## src/rtl/acc_cpu_sequencer.sv

```systemverilog
// Fetch/decode/sequence controller for the accumulator execute unit.
// Fetches opcode/operand bytes, drives data-ROM rd/wr handshakes, runs sleep delays.
module acc_cpu_sequencer #(
    parameter int PC_W         = 8,
    parameter int SLEEP_CYCLES = 10000,
    parameter int TIMER_W      = 25
) (
    input  logic            clk,
    input  logic            reset,
    input  logic            start,
    output logic [PC_W-1:0] pm_addr,
    output logic            pm_rd,
    input  logic [7:0]      pm_data,
    output logic [7:0]      code,
    output logic [7:0]      in_data,
    output logic            exec_en,
    output logic            rd,
    output logic            wr,
    input  logic            mem_ack,
    output logic [PC_W-1:0] pc,
    output logic            busy,
    output logic            halted,
    output logic            illegal,
    output logic [3:0]      dbg_state
);

    localparam logic [3:0] S_IDLE    = 4'd0;
    localparam logic [3:0] S_FETCH   = 4'd1;
    localparam logic [3:0] S_DECODE  = 4'd2;
    localparam logic [3:0] S_OPFETCH = 4'd3;
    localparam logic [3:0] S_OPLATCH = 4'd4;
    localparam logic [3:0] S_MEM     = 4'd5;
    localparam logic [3:0] S_EXEC    = 4'd6;
    localparam logic [3:0] S_SLEEP   = 4'd7;
    localparam logic [3:0] S_HALT    = 4'd8;

    localparam logic [7:0] OP_NOP      = 8'h00;
    localparam logic [7:0] OP_LOAD_ROM = 8'h01;
    localparam logic [7:0] OP_LOAD_NUM = 8'h02;
    localparam logic [7:0] OP_OUT_ROM  = 8'h03;
    localparam logic [7:0] OP_CLR      = 8'h04;
    localparam logic [7:0] OP_INC      = 8'h05;
    localparam logic [7:0] OP_SLEEP    = 8'h0A;
    localparam logic [7:0] OP_DEC      = 8'h0C;
    localparam logic [7:0] OP_OUT      = 8'h0D;
    localparam logic [7:0] OP_HALT     = 8'hFF;

    localparam logic [TIMER_W-1:0] TIMER_LAST = TIMER_W'(SLEEP_CYCLES - 1);

    logic [3:0]         state_q,   state_d;
    logic [PC_W-1:0]    pc_q,      pc_d;
    logic [7:0]         opcode_q,  opcode_d;
    logic [7:0]         operand_q, operand_d;
    logic [TIMER_W-1:0] timer_q,   timer_d;
    logic               illegal_q, illegal_d;

    always_comb begin
        state_d   = state_q;
        pc_d      = pc_q;
        opcode_d  = opcode_q;
        operand_d = operand_q;
        timer_d   = timer_q;
        illegal_d = illegal_q;
        case (state_q)
            S_IDLE, S_HALT: begin
                if (start) begin
                    pc_d    = '0;
                    state_d = S_FETCH;
                end
            end
            S_FETCH: state_d = S_DECODE;
            S_DECODE: begin
                // Operand cleared so no-operand ops present in_data=0 in EXEC.
                opcode_d  = pm_data;
                operand_d = '0;
                pc_d      = pc_q + PC_W'(1);
                case (pm_data)
                    OP_LOAD_ROM, OP_LOAD_NUM, OP_OUT_ROM: state_d = S_OPFETCH;
                    OP_SLEEP: begin
                        timer_d = '0;
                        state_d = S_SLEEP;
                    end
                    OP_HALT:                      state_d = S_HALT;
                    OP_NOP:                       state_d = S_FETCH;
                    OP_CLR, OP_INC, OP_DEC, OP_OUT: state_d = S_EXEC;
                    default: begin
                        illegal_d = 1'b1;
                        state_d   = S_FETCH;
                    end
                endcase
            end
            S_OPFETCH: state_d = S_OPLATCH;
            S_OPLATCH: begin
                operand_d = pm_data;
                pc_d      = pc_q + PC_W'(1);
                state_d   = (opcode_q == OP_LOAD_NUM) ? S_EXEC : S_MEM;
            end
            S_MEM: begin
                if (mem_ack) begin
                    state_d = (opcode_q == OP_LOAD_ROM) ? S_EXEC : S_FETCH;
                end
            end
            S_EXEC: state_d = S_FETCH;
            S_SLEEP: begin
                if (timer_q == TIMER_LAST) begin
                    timer_d = '0;
                    state_d = S_FETCH;
                end else begin
                    timer_d = timer_q + TIMER_W'(1);
                end
            end
            default: state_d = S_IDLE;
        endcase
    end

    always_ff @(posedge clk) begin
        if (reset) begin
            state_q   <= S_IDLE;
            pc_q      <= '0;
            opcode_q  <= '0;
            operand_q <= '0;
            timer_q   <= '0;
            illegal_q <= 1'b0;
        end else begin
            state_q   <= state_d;
            pc_q      <= pc_d;
            opcode_q  <= opcode_d;
            operand_q <= operand_d;
            timer_q   <= timer_d;
            illegal_q <= illegal_d;
        end
    end

    // MEM is only entered for load_rom/out_rom, so rd and wr are mutually exclusive.
    assign pm_rd     = (state_q == S_FETCH) || (state_q == S_OPFETCH);
    assign pm_addr   = pc_q;
    assign exec_en   = (state_q == S_EXEC);
    assign code      = exec_en ? opcode_q : 8'h00;
    assign in_data   = ((state_q == S_MEM) || (state_q == S_EXEC)) ? operand_q : 8'h00;
    assign rd        = (state_q == S_MEM) && (opcode_q == OP_LOAD_ROM);
    assign wr        = (state_q == S_MEM) && (opcode_q == OP_OUT_ROM);
    assign pc        = pc_q;
    assign busy      = (state_q != S_IDLE) && (state_q != S_HALT);
    assign halted    = (state_q == S_HALT);
    assign illegal   = illegal_q;
    assign dbg_state = state_q;

endmodule

```

## config.mk

```make
export PLATFORM = asap7
export DESIGN_NAME = acc_cpu_sequencer
export DESIGN_NICKNAME = d
export VERILOG_FILES = /design/src/rtl/acc_cpu_sequencer.sv
export SDC_FILE = /design/constraint.sdc
export NUM_CORES = 1
export LEC_CHECK = 0
export CAP_MARGIN = 20
export CORE_MARGIN = 2
export CORE_UTILIZATION = 45
export CORNER = BC
export CTS_CLUSTER_DIAMETER = 40
export DETAILED_ROUTE_END_ITERATION = 16
export DONT_BUFFER_PORTS = 1
export GPL_TIMING_DRIVEN = 0
export PLACE_DENSITY = 0.73
export RECOVER_POWER = 50
export SLEW_MARGIN = 20
export SYNTH_ARGS = -nofsm -noshare
export SYNTH_HDL_FRONTEND = slang
export SYNTH_SLANG_ARGS = --single-unit
```

## constraint.sdc

```tcl
# times in ps, capacitances in fF
create_clock -name clk -period 200 [get_ports clk]
set_clock_uncertainty 15 [all_clocks]
set_input_delay 20 -clock clk [delete_from_list [all_inputs] [get_ports clk]]
set_output_delay 20 -clock clk [all_outputs]
set_load 1 [all_outputs]
```

# After elaboration in Yosys (flattened, before gate mapping)
# Index checks and enable logic that the tools add are counted.
[word_totals] reg_bits=54 latch_bits=0 mem_bits_rw=0 romBits=0 input_bits=12 output_inout_bits=43 elab_cells=70 memories=0
[classes] addsub=2 n_mul=0 div_mod_pow=0 order_cmp=0 eq_ne=26 shift=0 muxes=15 n_bitwise=1 n_reduce_logical=20
[ops] op="$mux 25" n=2
[ops] op="$pmux 25 s2" n=1
[ops] op="$eq 8x2->1 const B" n=4
[ops] op="$pmux 4 s8" n=1
[ops] op="$pmux 8 s2" n=2
[ops] op="$add 25x1->25 const B" n=1
[ops] op="$eq 25x14->1 const B" n=1
[ops] op="$eq 8x4->1 const B" n=3
[ops] op="$mux 8" n=3
[ops] op="$eq 4x3->1 const B" n=4
[ops] op="$eq 8x1->1 const B" n=2
[ops] op="$eq 8x3->1 const B" n=2
[ops] op="$pmux 4 s4" n=1
[ops] op="$mux 4" n=3
[ops] op="$reduce_or 10->1" n=1
[ops] op="$add 8x1->8 const B" n=1
[ops] op="$eq 4x2->1 const B" n=2
[ops] op="$eq 8x8->1 const B" n=1
[ops] op="$logic_not 8->1" n=1
[ops] op="$ne 2x2->1 const B" n=4
[ops] op="$reduce_and 2->1" n=3
[ops] op="$reduce_bool 2->1" n=3
[ops] op="$eq 4x1->1 const B" n=1
[ops] op="$eq 4x4->1 const B" n=1
[ops] op="12 further kinds" n=16

# Depth between registers and ports, before layout
# Gate-level depths: netlist (run 1).
[depth] ltp_word=4 depth_mapped=7 mapped_depth_nobuf=5

# Worst setup path before layout (run 1)
# Ideal clock, no wire load.
[synth_path] path_kind="register to register" start="reg timer_q[0]" end="reg timer_q[24]" setup_time_ps=7.0 arrival_time_ps=200.7 t_required_ps=178.0 setup_slack_ps=-22.8 stages_incl_launch_ff=8 path_buffers=2 synth_period_minus_slack_ps=222.8 path_cell_list="DFFHQNx1 OR3x1 BUFx6f OR3x1 BUFx6f OR5x1 OA211x2 AO21x2"
[synth_via] elab_chain_len=3 word_cells_on_any_way=4 classes_between="1 x add/sub; 1 x eq/ne; 2 x mux"
[synth_lines] element="start: declaration" line="54" source="logic [TIMER_W-1:0] timer_q, timer_d;"
[synth_lines] element="start signal: assignment" line="129" source="timer_q <= timer_d;"
[synth_lines] element="$add 25x1->25 / $eq 25x14->1 (equally long branches)" line="109, 105"
[synth_lines] element="$mux 25 (*)" line="105" source="if (timer_q == TIMER_LAST) begin"
[synth_lines] element="$pmux 25 s2 (*)" line="64" source="case (state_q)"
# Every way passes the cells marked *; elsewhere a longest branch is shown, timed or not.
# A chain may end at the register's enable or synchronous reset.

# Worst setup path after layout (run 1)
[layout_path] start="reg state_q[3] (netlist: dbg_state[3])" end="out in_data[3]"
[layout_via] elab_chain_len=3 word_cells_on_any_way=4 classes_between="2 x eq/ne; 1 x mux; 1 x reduce/logical"
[layout_lines] element="start: declaration" line="50" source="logic [3:0] state_q, state_d;"
[layout_lines] element="start signal: assignment" line="125" source="state_q <= state_d;"
[layout_lines] element="$eq 4x3->1" line="139" source="assign in_data = ((state_q == S_MEM) || (state_q == S_EXEC)) ? operand_q : 8'h00;"
[layout_lines] element="$logic_or 1x1->1 (*)" line="139"
[layout_lines] element="$mux 8 (*)" line="139"
[layout_lines] element="end: declaration" line="15" source="output logic [7:0] in_data,"
# Marked as above.

==> out/results.tsv, run 1 <==
stage	metric	value	unit
timing	PnR worst setup slack	-25.9	ps
worst_setup_path	Critical Path Stages	6	
drt	M3 Wirelength	635	µm
yosys	synth top area cells	DFFHQNx1 (33%), NOR2x1 (6.2%), AND2x2 (5.9%), OR3x1 (4.4%), INVx1 (4.3%)	
worst_setup_path	WP buf/inv	2	
worst_setup_path	R2R cell count	8	
floorplan	DIE AREA	205	µm²
drt	number of iterations in the first detailed-routing pass	4	
yosys	post-synthesis async set-or-reset flop share	0	%
global_routing	Tot GR Track Use	7.01	%
worst_setup_path	Worst R2R Start	dbg_state[1]$_SDFFE_PP0P_	
floorplan	io pins	55	
global_routing	largest net degree at the start of global routing	16	
floorplan	Die Y	14.3	µm
worst_setup_path	CP max FO	8	
drt	vias per cell	7.38	
yosys	Adder-Cell Fraction of Synth Area	0	%
yosys	Synth top area share	32.9	%
drt	M4 WL	151	µm
clock_network	H-Tree Depth	2	
yosys	Mapped Cells	399	
clock_network	Worst-Skew Late Latency	45	ps
worst_setup_path	Setup crit end kind	primary output	
yosys	prevailing post-synth register cell	DFFHQNx1	
status	failing checks	setup timing	
final_layout	Finished Layout Cells	568	
timing	Setup violations, final	56	
timing	Rel. slew slack	83.4	%
final_layout	fraction of layout cells with a size suffix above 1	48.6	%
drt	wire length on M2	446	µm
power_and_ir_drop	power per cell area	19400	nW/µm²
timing	Final Hold Viols	0	
global_routing	vias in the first global route	3687	
min_path	Worst Hold Class	in2reg	
power_and_ir_drop	leakage power	46.4	nW
timing	fmax	4.43	GHz
timing	Slew Viols, Final	0	
worst_setup_path	delay-heaviest family, CP	simple AND/OR/NAND/NOR gates	
placed_design	GPL Wtd Cong	0.582	
placed_design	Port Buffers	0	
floorplan	standard-cell rows	37	
worst_setup_path	Critical Path Start	dbg_state[3]$_SDFFE_PP0P_	
drt	WL/cell	2.24	µm
yosys	Synth Warn #	1	
yosys	simple logic cell fraction of the synthesized area	36.1	%
yosys	top cell type by total area after synthesis	DFFHQNx1	
min_path	Min-Delay Startpoint	pm_data[6]	
timing	Tmin final	226	ps
power_and_ir_drop	power consumption	1.20	mW
final_layout	nets	506	
worst_setup_path	reg2reg end	timer_q[18]$_SDFFE_PP0P_	
final_layout	Design Area, Final	61.7	µm²
global_routing	grt total ovfl	0	
worst_setup_path	critical path's slowest cell	DFFHQNx1	
clock_network	CTS Buf Count	5	
yosys	XOR/XNOR Fraction of Synth Area	3.35	%
clock_network	clock sink total	54	
drt	# DRC	0	
drt	DR vias	4194	
drt	initial drt markers	77	
yosys	largest family of logic cells by synthesized area	simple AND/OR/NAND/NOR gates	
placed_design	placed instance count	473	
final_layout	synth-to-layout area growth	29.0	%
floorplan	core footprint	102	µm²
run	max_cap viols	0	
timing	Worst-Margin Slew	53.0	ps
timing	Final Cycle Share	113	%
worst_setup_path	Setup Crit Path Kind	reg2out	
clock_network	CTS clk-pin slew, worst paths	37	ps
clock_network	CTS root buffer	BUFx2	
yosys	Yosys reg bits	54	
yosys	Compound-Gate Fraction of Synth Area	18.6	%
final_layout	most common cell after layout, fill and taps aside	BUFx2	
yosys	Seq/Total Area, Yosys	32.9	%
yosys	Post-Syn Area	47.8	µm²
timing	RSZ-0062 raised after global routing	yes	
worst_setup_path	worst-path cell chain	BUFx6f, INVx5, OR3x1, OR2x6, AND2x6, NOR2x2	
worst_setup_path	WP data arrival	191	ps
worst_setup_path	Startpoint Class	flop	
placed_design	detailed placement HPWL	813	µm
power_and_ir_drop	worst ir drop on vdd	11.3	mV
status	status	complete, but fails checks	
worst_setup_path	Worst R2R Setup Slack	-24	ps
worst_setup_path	Worst Path Required	165	ps
placed_design	placed inst area	50.4	µm²
yosys	Synth cell types	36	
drt	DRT antenna net count	0	
timing	Hold WS	2.09	ps
clock_network	CTS tree	done	
worst_setup_path	Critical Path Max Stage Delay	45	ps
yosys	Post-Syn Nets	411	
worst_setup_path	worst setup path endpoint	in_data[3]	
timing	Post-Route Setup TNS	-871	ps
clock_network	CTS Buffer Depth	2	
yosys	syn_area_per_cell	0.120	µm²
final_layout	most frequent cells in the layout	BUFx2 (59), DFFHQNx1 (52), INVx1 (45), BUFx3 (38), AND2x2 (26)	
drt	drt total wl	1270	µm
floorplan	Initial Util	46.9	%
final_layout	Diodes inserted	0	
global_routing	first-pass GRT wire length	1920	µm
floorplan	Die Wd	14.3	µm
## how the worst min path moves through the flow
stage / end / cells after the start / slack, ps
2_1_floorplan: timer_q[20]$_SDFFE_PP0P_ / 2 / 10
3_3_place_gp: timer_q[20]$_SDFFE_PP0P_ / 2 / 11
3_5_place_dp: timer_q[20]$_SDFFE_PP0P_ / 2 / 11
4_1_cts: operand_q[5]$_SDFFE_PP0P_ / 4 / 0.2
5_1_grt: operand_q[6]$_SDFFE_PP0P_ / 4 / 0.07
6_report: operand_q[6]$_SDFFE_PP0P_ / 4 / 2
## power breakdown
part | internal (mW) | switching, mW | leakage, nW
Combinational | 0.236 | 0.219 | 36.7
Clock | 0.108 | 0.133 | 0.718
Sequential | 0.468 | 0.0337 | 8.98
## cell families (layout without fill, tap and decap cells)
| group | Yosys count | after routing |
|---|---|---|
| AND/OR/NAND/NOR | 182 | 182 |
| AO/OA/AOI/OAI | 77 | 77 |
| buffers and inverters | 76 | 171 |
| flip-flops | 54 | 54 |
| XOR/XNOR | 10 | 10 |
## metal layers
| layer | vias up | GRT usage (%) |
|---|---|---|
| M4 | 50 | 1.99 |
| M6 | 0 | 0 |
| M1 | 1581 | - |
| M2 | 2231 | 16.1 |
| M5 | 2 | 1.55 |
| M3 | 330 | 14.2 |
| M7 | - | 0 |
## Yosys cell counts (3+ instances only)
| cell type | n |
|---|---|
| OR2x2 | 8 |
| XOR2x2 | 3 |
| AOI211x1 | 3 |
| AND3x1 | 19 |
| AND2x2 | 32 |
| OAI21x1 | 3 |
| DFFHQNx1 | 54 |
| XNOR2x2 | 7 |
| AO32x1 | 6 |
| OA211x2 | 12 |
| NOR2x1 | 34 |
| OA21x2 | 18 |
| AOI21x1 | 4 |
| AND4x1 | 11 |
| AO22x1 | 12 |
| AO21x1 | 13 |
| OR5x1 | 6 |
| OR3x1 | 24 |
| INVx1 | 47 |
| OR4x1 | 16 |
| BUFx2 | 24 |
| NOR3x1 | 3 |
| NAND3x1 | 3 |
| AND5x1 | 8 |
| NAND2x1 | 15 |
## stage by stage
step | worst slack [ps] | util (%)
4_1_cts | -24.2 | 59.1
3_5_place_dp | -31.3 | 49.4
3_3_place_gp | -33.0 | 49.4
5_1_grt | -32.3 | 60.5
2_1_floorplan | -22.6 | -
6_report | -25.9 | 60.5
## state kept, by name, indices dropped and copies added (netlist names)
signal,cells
operand_q,8
timer_q,25
opcode_q,8
dbg_state,4
pc,8
illegal,1
## worst reg2reg max path, delay by kind of cell, from the launching register on
kind / cells / stage delay, ps
flip-flops: 1 / 46
AND/OR/NAND/NOR: 3 / 76
AO/OA/AOI/OAI: 1 / 16
buffers and inverters: 4 / 64
## repair_timing
item | in CTS | in global routing
hold buffers | 34 | 4
resized for setup | 53 | 16
setup endpoints to repair | 55 | 67
setup buffers | 46 | 6
cloned | 1 | 0
pin swaps | 39 | 28
endpoints found under the hold margin | 37 | 4
## area by class of cell
cell class | count | area [µm²]
repair buffers | 90 | 8.19
inverters | 48 | 2.19
plain buffers | 26 | 2.64
fillers | 470 | 40.2
well taps | 74 | 2.16
flip-flops and latches | 54 | 15.8
multi-input cells | 269 | 29.9
clock buffers | 7 | 0.875
(Power assumes the default switching activity.)
==> run 2, diff against run 1 <==
--- a/config.mk
+++ b/config.mk
@@ -5,6 +5,7 @@
 export SDC_FILE = /design/constraint.sdc
 export NUM_CORES = 1
 export LEC_CHECK = 0
+export ABC_AREA = 1
 export CAP_MARGIN = 20
 export CORE_MARGIN = 2
 export CORE_UTILIZATION = 45
@@ -15,6 +16,7 @@
 export GPL_TIMING_DRIVEN = 0
 export PLACE_DENSITY = 0.73
 export RECOVER_POWER = 50
+export SETUP_SLACK_MARGIN = 15.0
 export SLEW_MARGIN = 20
 export SYNTH_ARGS = -nofsm -noshare
 export SYNTH_HDL_FRONTEND = slang
==> run 2 against run 1 <==
Effect of this change:
- the run ends with hold timing, setup timing unresolved
- die area is 12% higher
- register-to-register slack better by 4 ps
- worst hold slack worse by 3.1 ps
- total power is 33% higher
- non-clock buffer count is 6 lower
- cell count is 17% higher
- cell area is 15% higher
- first-iteration DRC count is 5.2% lower
- synthesized cell count is 23% higher
- sequential share of layout area is 3.1 points lower
- critical endpoint is now in_data[1]
==> out/results.tsv, run 2 <==
stage	metric	value	unit	change
status	status	complete, but fails checks		
status	failing checks	hold timing, setup timing		
final_layout	max reg flops	25		unchanged
yosys	Post-Syn Area	55.7	µm²	+16%
worst_setup_path	Worst Path Required	165	ps	about the same
clock_network	CTS root buffer	BUFx4		
drt	vias per cell	6.67		-9.7%
drt	drt total wl	1380	µm	+8.5%
clock_network	CTS Buf Count	5		unchanged
placed_design	GPL Wtd Cong	0.569		-2.1%
final_layout	Multi-input gate area	37.1	µm²	+24%
yosys	most common cell in the netlist	NOR2x1		
drt	number of iterations in the first detailed-routing pass	4		unchanged
yosys	prevailing post-synth register cell	DFFHQNx1		
floorplan	Initial Util	46.6	%	-0.31 points
floorplan	DIE AREA	229	µm²	+12%
clock_network	H-Tree Depth	2		unchanged
power_and_ir_drop	Psw	0.609	mW	+58%
timing	fmax	4.47	GHz	+1.0%
yosys	commonest cells in the netlist	NOR2x1 (81), NAND2x1 (70), INVx1 (60)		
timing	RSZ-0062 raised after global routing	yes		
clock_network	CTS tree	done		
final_layout	Diodes inserted	0		unchanged
power_and_ir_drop	power share of the combinational group	50.4	%	+12 points
timing	Hold WS	-0.981	ps	-3.07 ps
drt	initial drt markers	73		-5.2%
worst_setup_path	Setup crit end kind	primary output		
yosys	Synth cell types	32		-11%
clock_network	CTS Buffer Depth	2		unchanged
drt	DRT antenna net count	0		unchanged
timing	PnR worst setup slack	-23.6	ps	+2.24 ps
drt	M4 WL	145	µm	-4.0%
drt	wire length on M2	456	µm	+2.2%
yosys	Yosys reg bits	54		unchanged
final_layout	Reg with most FFs	timer_q		
power_and_ir_drop	power per cell area	22400	nW/µm²	+16%
timing	Tmin final	224	ps	-2.24 ps
timing	Setup violations, final	64		+14%
final_layout	most common cell after layout, fill and taps aside	NOR2x1		
worst_setup_path	Setup Crit Path Kind	reg2out		
timing	Final Hold Viols	1		+1
worst_setup_path	CP max FO	8		unchanged
yosys	Post-Syn Nets	502		+22%
placed_design	Port Buffers	0		unchanged
yosys	Seq/Total Area, Yosys	28.3	%	-4.7 points
power_and_ir_drop	power consumption	1.59	mW	+33%
drt	WL/cell	2.07	µm	-7.6%
floorplan	core footprint	120	µm²	+17%
floorplan	Die Y	15.1	µm	+5.7%
timing	Post-Route Setup TNS	-694	ps	+176 ps
final_layout	Register Area	15.9	µm²	+0.65%
power_and_ir_drop	Sw Ratio	38.3	%	+6.1 points
drt	M3 Wirelength	732	µm	+15%
timing	Slew Viols, Final	0		unchanged
power_and_ir_drop	leakage power	51.1	nW	+10%
power_and_ir_drop	worst ir drop on vdd	7.81	mV	-31%
yosys	syn_area_per_cell	0.114	µm²	-5.1%
floorplan	io pins	55		unchanged
placed_design	detailed placement HPWL	908	µm	+12%
timing	Rel. slew slack	83.1	%	-0.31 points
run	max_cap viols	0		unchanged
final_layout	# fillers	558		+19%
worst_setup_path	Startpoint Class	flop		
final_layout	nets	598		+18%
yosys	Mapped Cells	490		+23%
global_routing	Tot GR Track Use	7.38	%	+0.36 points
clock_network	clock sink total	54		unchanged
clock_network	CTS clk-pin slew, worst paths	24	ps	-13 ps
final_layout	fraction of layout cells with a size suffix above 1	44.0	%	-4.6 points
global_routing	grt total ovfl	0		unchanged
placed_design	worst slack, placed	-19.6	ps	+11.7 ps
drt	DR vias	4449		+6.1%
timing	Worst-Margin Slew	54.0	ps	+0.977 ps
floorplan	standard-cell rows	40		+8.1%
floorplan	Die Wd	15.1	µm	+5.7%
timing	Final Cycle Share	112	%	-1.1 points
yosys	Synth top area share	28.3	%	-4.7 points
yosys	top cell type by total area after synthesis	DFFHQNx1		
power_and_ir_drop	clock power share	15.6	%	-4.5 points
global_routing	largest net degree at the start of global routing	18		+2
final_layout	most frequent cells in the layout	NOR2x1 (70), NAND2x1 (56), INVx1 (55), BUFx2 (51), DFFHQNx1 (45)		
drt	# DRC	0		unchanged
yosys	post-synthesis async set-or-reset flop share	0	%	unchanged
min_path	Worst Hold Class	in2reg		
worst_setup_path	WP data arrival	189	ps	-2 ps
global_routing	first-pass GRT wire length	2170	µm	+13%
yosys	synth top area cells	DFFHQNx1 (28%), NOR2x1 (13%), NAND2x1 (11%), AND2x2 (5.3%), OA21x2 (5.1%)		
yosys	Synth Warn #	1		unchanged
power_and_ir_drop	Reg power frac	34.0	%	-7.9 points
global_routing	vias in the first global route	4348		+18%
power_and_ir_drop	P_int	0.979	mW	+21%
final_layout	synth-to-layout area growth	27.1	%	
clock_network	Worst-Skew Late Latency	46	ps	+2 ps
-- run 2: logic make-up after synthesis --
| family | after synthesis | synth area share [%] |
|---|---|---|
| simple gates | 247 | 42.2 |
| compound gates | 95 | 19.3 |
| buf+inv | 90 | 9.13 |
| flops | 54 | 28.3 |
| xor+xnor | 4 | 1.15 |
-- run 2: power groups by stage --
stage,clock (mW),sequential (mW),combinational [mW]
after CTS,0.250,0.539,0.753
final,0.248,0.540,0.800
after global placement,0,0.564,0.495
after global routing,0.261,0.543,0.828
after floorplan,0,0.560,0.451
after detailed placement,0,0.565,0.499
-- run 2: worst paths after layout --
kind | to | cells past startpoint | startpoint | slack (ps)
setup / recovery | in_data[1] | 6 | dbg_state[3]$_SDFFE_PP0P_ | -24
hold / removal | illegal$_SDFFE_PP0P_ | 5 | pm_data[5] | -1
setup reg to reg | dbg_state[0]$_SDFFE_PP0P_ | 11 | dbg_state[3]$_SDFFE_PP0P_ | -20
hold reg to reg | illegal$_SDFFE_PP0P_ | 1 | illegal$_SDFFE_PP0P_ | 22
-- run 2: layer usage --
metal  vias up  track usage, %  part of all wire, %
M1        1749               -                    -
M2        2373            14.1                   33
M3         270            16.4                   53
M4          57            2.78                   10
M5           0            2.25                  3.3
M6           0               0                    0
M7           -               0                    0
-- run 2: worst max-delay path: stages (launching register included) --
cell and delay, ps:
DFFHQNx2 51, INVx4 11, NOR2x2 9, AND3x1 21, BUFx6f 15, NOR2x2 18, NOR2x1 14
-- run 2: cell type report --
| class | count | share of cell area (%) |
|---|---|---|
| Multi-Input combinational cell | 347 | 52.4 |
| Sequential cell | 54 | 22.4 |
| Buffer | 23 | 3.52 |
| Timing Repair Buffer | 87 | 12.3 |
| Clock buffer | 6 | 1.05 |
| Timing Repair inverter | 1 | 0.123 |
| Tap cell | 80 | 3.29 |
| Inverter | 67 | 4.61 |
| Clock inverter | 2 | 0.268 |
-- run 2: timing repair --
item / 4_1_cts / 5_1_grt
pin swaps: 56 / 32
resized for setup: 61 / 18
setup buffers: 43 / 4
endpoints found under the hold margin: 38 / 1
setup endpoints to repair: 67 / 75
gates cloned: 4 / 0
hold buffers: 37 / 1
-- run 2: metrics by stage --
stage | utilization, % | hold WS, ps | instance area [µm²] | instances
final | 59.3 | -0.981 | 70.8 | 667
after detailed placement | 49.1 | 11.0 | 58.7 | 570
after CTS | 58.1 | 0.291 | 69.5 | 662
after floorplan | - | 10.6 | 56.4 | 490
after global placement | 49.1 | 11.0 | 58.7 | 570
after global routing | 59.3 | 0.764 | 70.8 | 667
